[src/rtl/fifo_wr_arbiter.sv]
// Round-robin burst arbiter feeding the write side of an async FIFO.
// Grants one requester at a time for up to BURST_MAX words, stalling on full.
module fifo_wr_arbiter #(
  parameter int D_SIZE    = 8,
  parameter int N_REQ     = 4,
  parameter int BURST_MAX = 4
) (
  input  logic                       w_clk,
  input  logic                       w_rst,
  input  logic [N_REQ-1:0]           req,
  input  logic [N_REQ*D_SIZE-1:0]    req_data,
  input  logic [N_REQ-1:0]           req_last,
  input  logic                       w_full,
  output logic [N_REQ-1:0]           gnt,
  output logic                       w_inc,
  output logic [D_SIZE-1:0]          w_data,
  output logic                       busy,
  output logic [$clog2(N_REQ)-1:0]   owner,
  output logic [15:0]                wr_count
);

  localparam int OW = $clog2(N_REQ);
  localparam int BW = $clog2(BURST_MAX + 1);

  typedef enum logic {
    S_IDLE  = 1'b0,
    S_GRANT = 1'b1
  } state_t;

  state_t           r_state;
  state_t           w_nstate;
  logic [N_REQ-1:0] r_gnt;
  logic [OW-1:0]    r_owner;
  logic [BW-1:0]    r_burst;
  logic [15:0]      r_wr_count;

  logic             w_found;
  logic [OW-1:0]    w_sel;
  logic [OW:0]      w_idx;
  logic [BW-1:0]    w_burst_nx;
  logic             w_release;
  logic             w_own_req;

  // Search starts just after the last owner so every pending requester
  // gets a turn before the same one is granted again.
  always_comb begin
    w_found = 1'b0;
    w_sel   = r_owner;
    w_idx   = '0;
    for (int k = 1; k <= N_REQ; k++) begin
      w_idx = {1'b0, r_owner} + (OW+1)'(k);
      if (w_idx >= (OW+1)'(N_REQ))
        w_idx = w_idx - (OW+1)'(N_REQ);
      if (!w_found && req[w_idx[OW-1:0]]) begin
        w_found = 1'b1;
        w_sel   = w_idx[OW-1:0];
      end
    end
  end

  assign w_own_req  = req[r_owner];
  assign w_burst_nx = r_burst + BW'(1);
  assign w_release  = ~w_own_req
                    | (w_inc & (req_last[r_owner]
                    | (w_burst_nx == BW'(BURST_MAX))));

  always_ff @(posedge w_clk or negedge w_rst) begin
    if (!w_rst) r_state <= S_IDLE;
    else        r_state <= w_nstate;
  end

  always_comb begin
    w_nstate = r_state;
    unique case (r_state)
      S_IDLE:  if (w_found)   w_nstate = S_GRANT;
      S_GRANT: if (w_release) w_nstate = S_IDLE;
    endcase
  end

  always_comb begin
    busy   = (r_state == S_GRANT);
    w_inc  = busy & w_own_req & ~w_full;
    w_data = req_data[r_owner*D_SIZE +: D_SIZE];
  end

  always_ff @(posedge w_clk or negedge w_rst) begin
    if (!w_rst) begin
      r_gnt      <= '0;
      r_owner    <= OW'(N_REQ - 1);
      r_burst    <= '0;
      r_wr_count <= '0;
    end else begin
      if (r_state == S_IDLE) begin
        if (w_found) begin
          r_gnt   <= N_REQ'(1) << w_sel;
          r_owner <= w_sel;
          r_burst <= '0;
        end
      end else begin
        if (w_inc)     r_burst <= w_burst_nx;
        if (w_release) r_gnt   <= '0;
      end
      if (w_inc) r_wr_count <= r_wr_count + 16'd1;
    end
  end

  assign gnt      = r_gnt;
  assign owner    = r_owner;
  assign wr_count = r_wr_count;

endmodule

[config.mk]
export PLATFORM = asap7
export DESIGN_NAME = fifo_wr_arbiter
export DESIGN_NICKNAME = d
export VERILOG_FILES = /design/src/rtl/fifo_wr_arbiter.sv
export SDC_FILE = /design/constraint.sdc
export NUM_CORES = 1
export LEC_CHECK = 0
export BUFFER_PORTS_ARGS = -buffer_cell BUFx2_ASAP7_75t_R
export CORE_MARGIN = 0.75
export CORE_UTILIZATION = 50
export CORNER = BC
export CTS_CLUSTER_DIAMETER = 20
export CTS_CLUSTER_SIZE = 28
export DETAILED_ROUTE_END_ITERATION = 12
export PLACE_DENSITY = 0.9
export SKIP_CTS_REPAIR_TIMING = 1
export SYNTH_ARGS = -nofsm -noshare
export SYNTH_HDL_FRONTEND = slang
export SYNTH_SLANG_ARGS = --single-unit
[constraint.sdc]
# times in ps, capacitances in fF
create_clock -name w_clk -period 310 [get_ports w_clk]
set_clock_uncertainty 20 [all_clocks]
set_input_delay 0 -clock w_clk [delete_from_list [all_inputs] [get_ports w_clk]]
set_output_delay 0 -clock w_clk [all_outputs]
set_load 1 [all_outputs]
==> flow_metrics.env <==
export IMPL_insertion_delay_ps=37
export IMPL_wl_per_cell_um=1.504
export IMPL_clockRootBuffer="BUFx2"
export IMPL_grt_pass1_vias=2135
export IMPL_finalHoldViolations=0
export IMPL_hold_ws_ps=0.9803
export IMPL_clk_pin_slew_worst_paths_ps=31
export IMPL_min_path_type="input port to flop"
export IMPL_final_layout_size_suffix_gt1_share_pct=51.10
export IMPL_pin_count=75
export IMPL_rsz0062_at_grt="no"
export IMPL_postRouteAntennaNets=0
export IMPL_initialDrtViolationCount=44
export IMPL_utilization_pct=70.09
export IMPL_port_buffers=74
export IMPL_h_tree_depth=1
export IMPL_yosys_warnings=1
export IMPL_critical_path_class="flop to flop"
export IMPL_drt_pass1_iterations=4
export IMPL_crit_arrival_ps=256
export IMPL_cap_violations=0
export IMPL_wl_um=558
export IMPL_die_area_um2=76.42
export IMPL_start_kind="flop"
export IMPL_hpwlAfterDp_um=439.6
export IMPL_tritoncts="built"
export IMPL_ys_top_cells_by_area="DFFASRHQNx1, XNOR2x2, AO21x1, AND2x2, INVx1"
export IMPL_rows=26
export IMPL_place_gp_congestion=0.5572
export IMPL_clock_path_buffers=2
export IMPL_finalSetupTns_ps=0
export IMPL_path_max_fanout=20
export IMPL_grt_max_degree=27
export IMPL_avgSynthCellArea_um2=0.1292
export IMPL_synth_largest_area_cell="DFFASRHQNx1"
export IMPL_status="finished, final reports clean"
export IMPL_grt_usage_pct=8.574
export IMPL_vdd_drop_max_v=0.005608
export IMPL_drc=0
export IMPL_ys_async_sr_fraction_pct=100.0
export IMPL_ys_seq_area_share_pct=37.58
export IMPL_crit_required_ps=318
export IMPL_synthesis_area_um2=26.23
export IMPL_dpl_cell_area_um2=33.83
export IMPL_max_slew_margin_rel_pct=73.58
export IMPL_core_um2=50.80
export IMPL_crit_path_end_kind="flop"
export IMPL_worstMarginPinSlew_ps=84.53
export IMPL_syn_to_final_growth_pct=35.74
export IMPL_ys_top_cells_by_count="INVx1, DFFASRHQNx1, AO21x1"
export IMPL_ys_seq_elements=26
export IMPL_synth_cell_type_count=28
export IMPL_vias=2244
export IMPL_post_route_period_util_pct=79.89
export IMPL_die_w_um=8.742
export IMPL_synth_top_cell_area_share_pct=37.58
export IMPL_final_cell_area_um2=35.60
export IMPL_slew_viol_final=0
export IMPL_die_h_um=8.742
export IMPL_fmaxAchievable_ghz=4.038
export IMPL_synth_main_ff_cell="DFFASRHQNx1"
export IMPL_power_density_nw_per_um2=19280
export IMPL_vias_per_cell=6.049
export IMPL_grt_pass1_wl_um=870
export IMPL_start_util_pct=51.63
export IMPL_cts_buffers=3
export IMPL_post_synth_top_count_cell="INVx1"
export IMPL_setup_violations=0
export IMPL_period_minus_slack_ps=247.7
export IMPL_syn_inst=203
export IMPL_clock_sinks=26
export IMPL_num_antenna_cells=0
export IMPL_layout_nets=363
export IMPL_overflow=0
export IMPL_place_inst=348
export IMPL_stdcell_count=371
export IMPL_p_leak_uw=0.01877
[flip-flops by register name (all words and copies together), names as in the netlist]
name and flops:
busy 1, r_burst 3, wr_count 16, owner 2, gnt 4
[metal layers]
| layer | track usage [%] | vias to the layer above | routed length, um |
|---|---|---|---|
| M4 | 3.167 | 42 | 72 |
| M7 | 0 | - | 0 |
| M3 | 17.64 | 185 | 276 |
| M2 | 17.42 | 1122 | 175 |
| M1 | - | 895 | - |
| M6 | 0 | 0 | 0 |
| M5 | 3.720 | 0 | 33 |
[where the power goes]
part	internal, uW	leakage, uW	switching (uW)
Sequential	139	0.00276	40.5
Clock	27.8	0.000283	36.8
Combinational	252	0.0157	191
Total	419	0.0188	268
[final timing paths]
path / endpoint / startpoint / slack [ps] / cells past startpoint
max: gnt[0] / owner[0] / 62 / 8
min: busy / req_last[3] / 1 / 5
max reg2reg: gnt[0] / owner[0] / 62 / 8
min in group asynchronous: wr_count[15] / w_rst / 9 / 6
min reg2reg: wr_count[15] / wr_count[15] / 22 / 2
max in group asynchronous: owner[0] / w_rst / 217 / 6
[cell families after synthesis]
family,after synthesis,share of synthesized area (%)
AOI/OAI and AO/OA,53,21.23
DFF,26,37.58
and+or+nand+nor,64,22.73
buffers and inverters,43,8.394
xor gates and xnor gates,16,9.894
other,1,0.1668
[metrics by stage]
stage / total power, uW / setup WS [ps]
6_report: 686.6 / 62.34
4_1_cts: 674.1 / 66.89
3_5_place_dp: 611.0 / 70.50
3_3_place_gp: 605.4 / 74.40
5_1_grt: 715.5 / 52.95
2_1_floorplan: 509.3 / 83.10
[final cells by class]
cell class | instances | area [um2]
Clock buffer | 4 | 0.3937
Fill cell | 287 | 15.19
Inverter | 33 | 1.443
Multi-Input combinational cell | 133 | 14.13
Sequential cell | 26 | 9.856
Tap cell | 52 | 1.516
Tie cell | 26 | 1.137
Timing Repair Buffer | 97 | 7.130
[cells in the final DEF (no fill, tap or decap), drive strengths merged, types with 2 or more instances in the layout]
master / n
OR4: 12
AND2: 21
NAND2: 3
TIEHI: 26
AOI21: 2
NOR2: 2
OR2: 9
OA211: 3
XNOR2: 16
AND3: 3
OR5: 4
AO22: 5
DFFASRHQN: 26
OR3: 9
AO21: 23
AO32: 5
BUF: 101
INV: 33
OA21: 11
[critical path: stages, from the launching register on]
cell and delay, ps:
DFFASRHQNx1 73, INVx1 19, BUFx3 28, OA22x2 22, OA21x2 16, BUFx2 15, NOR2x1 12, AO22x1 19
BUFx2 13
Power figures use the tool's default switching activity.
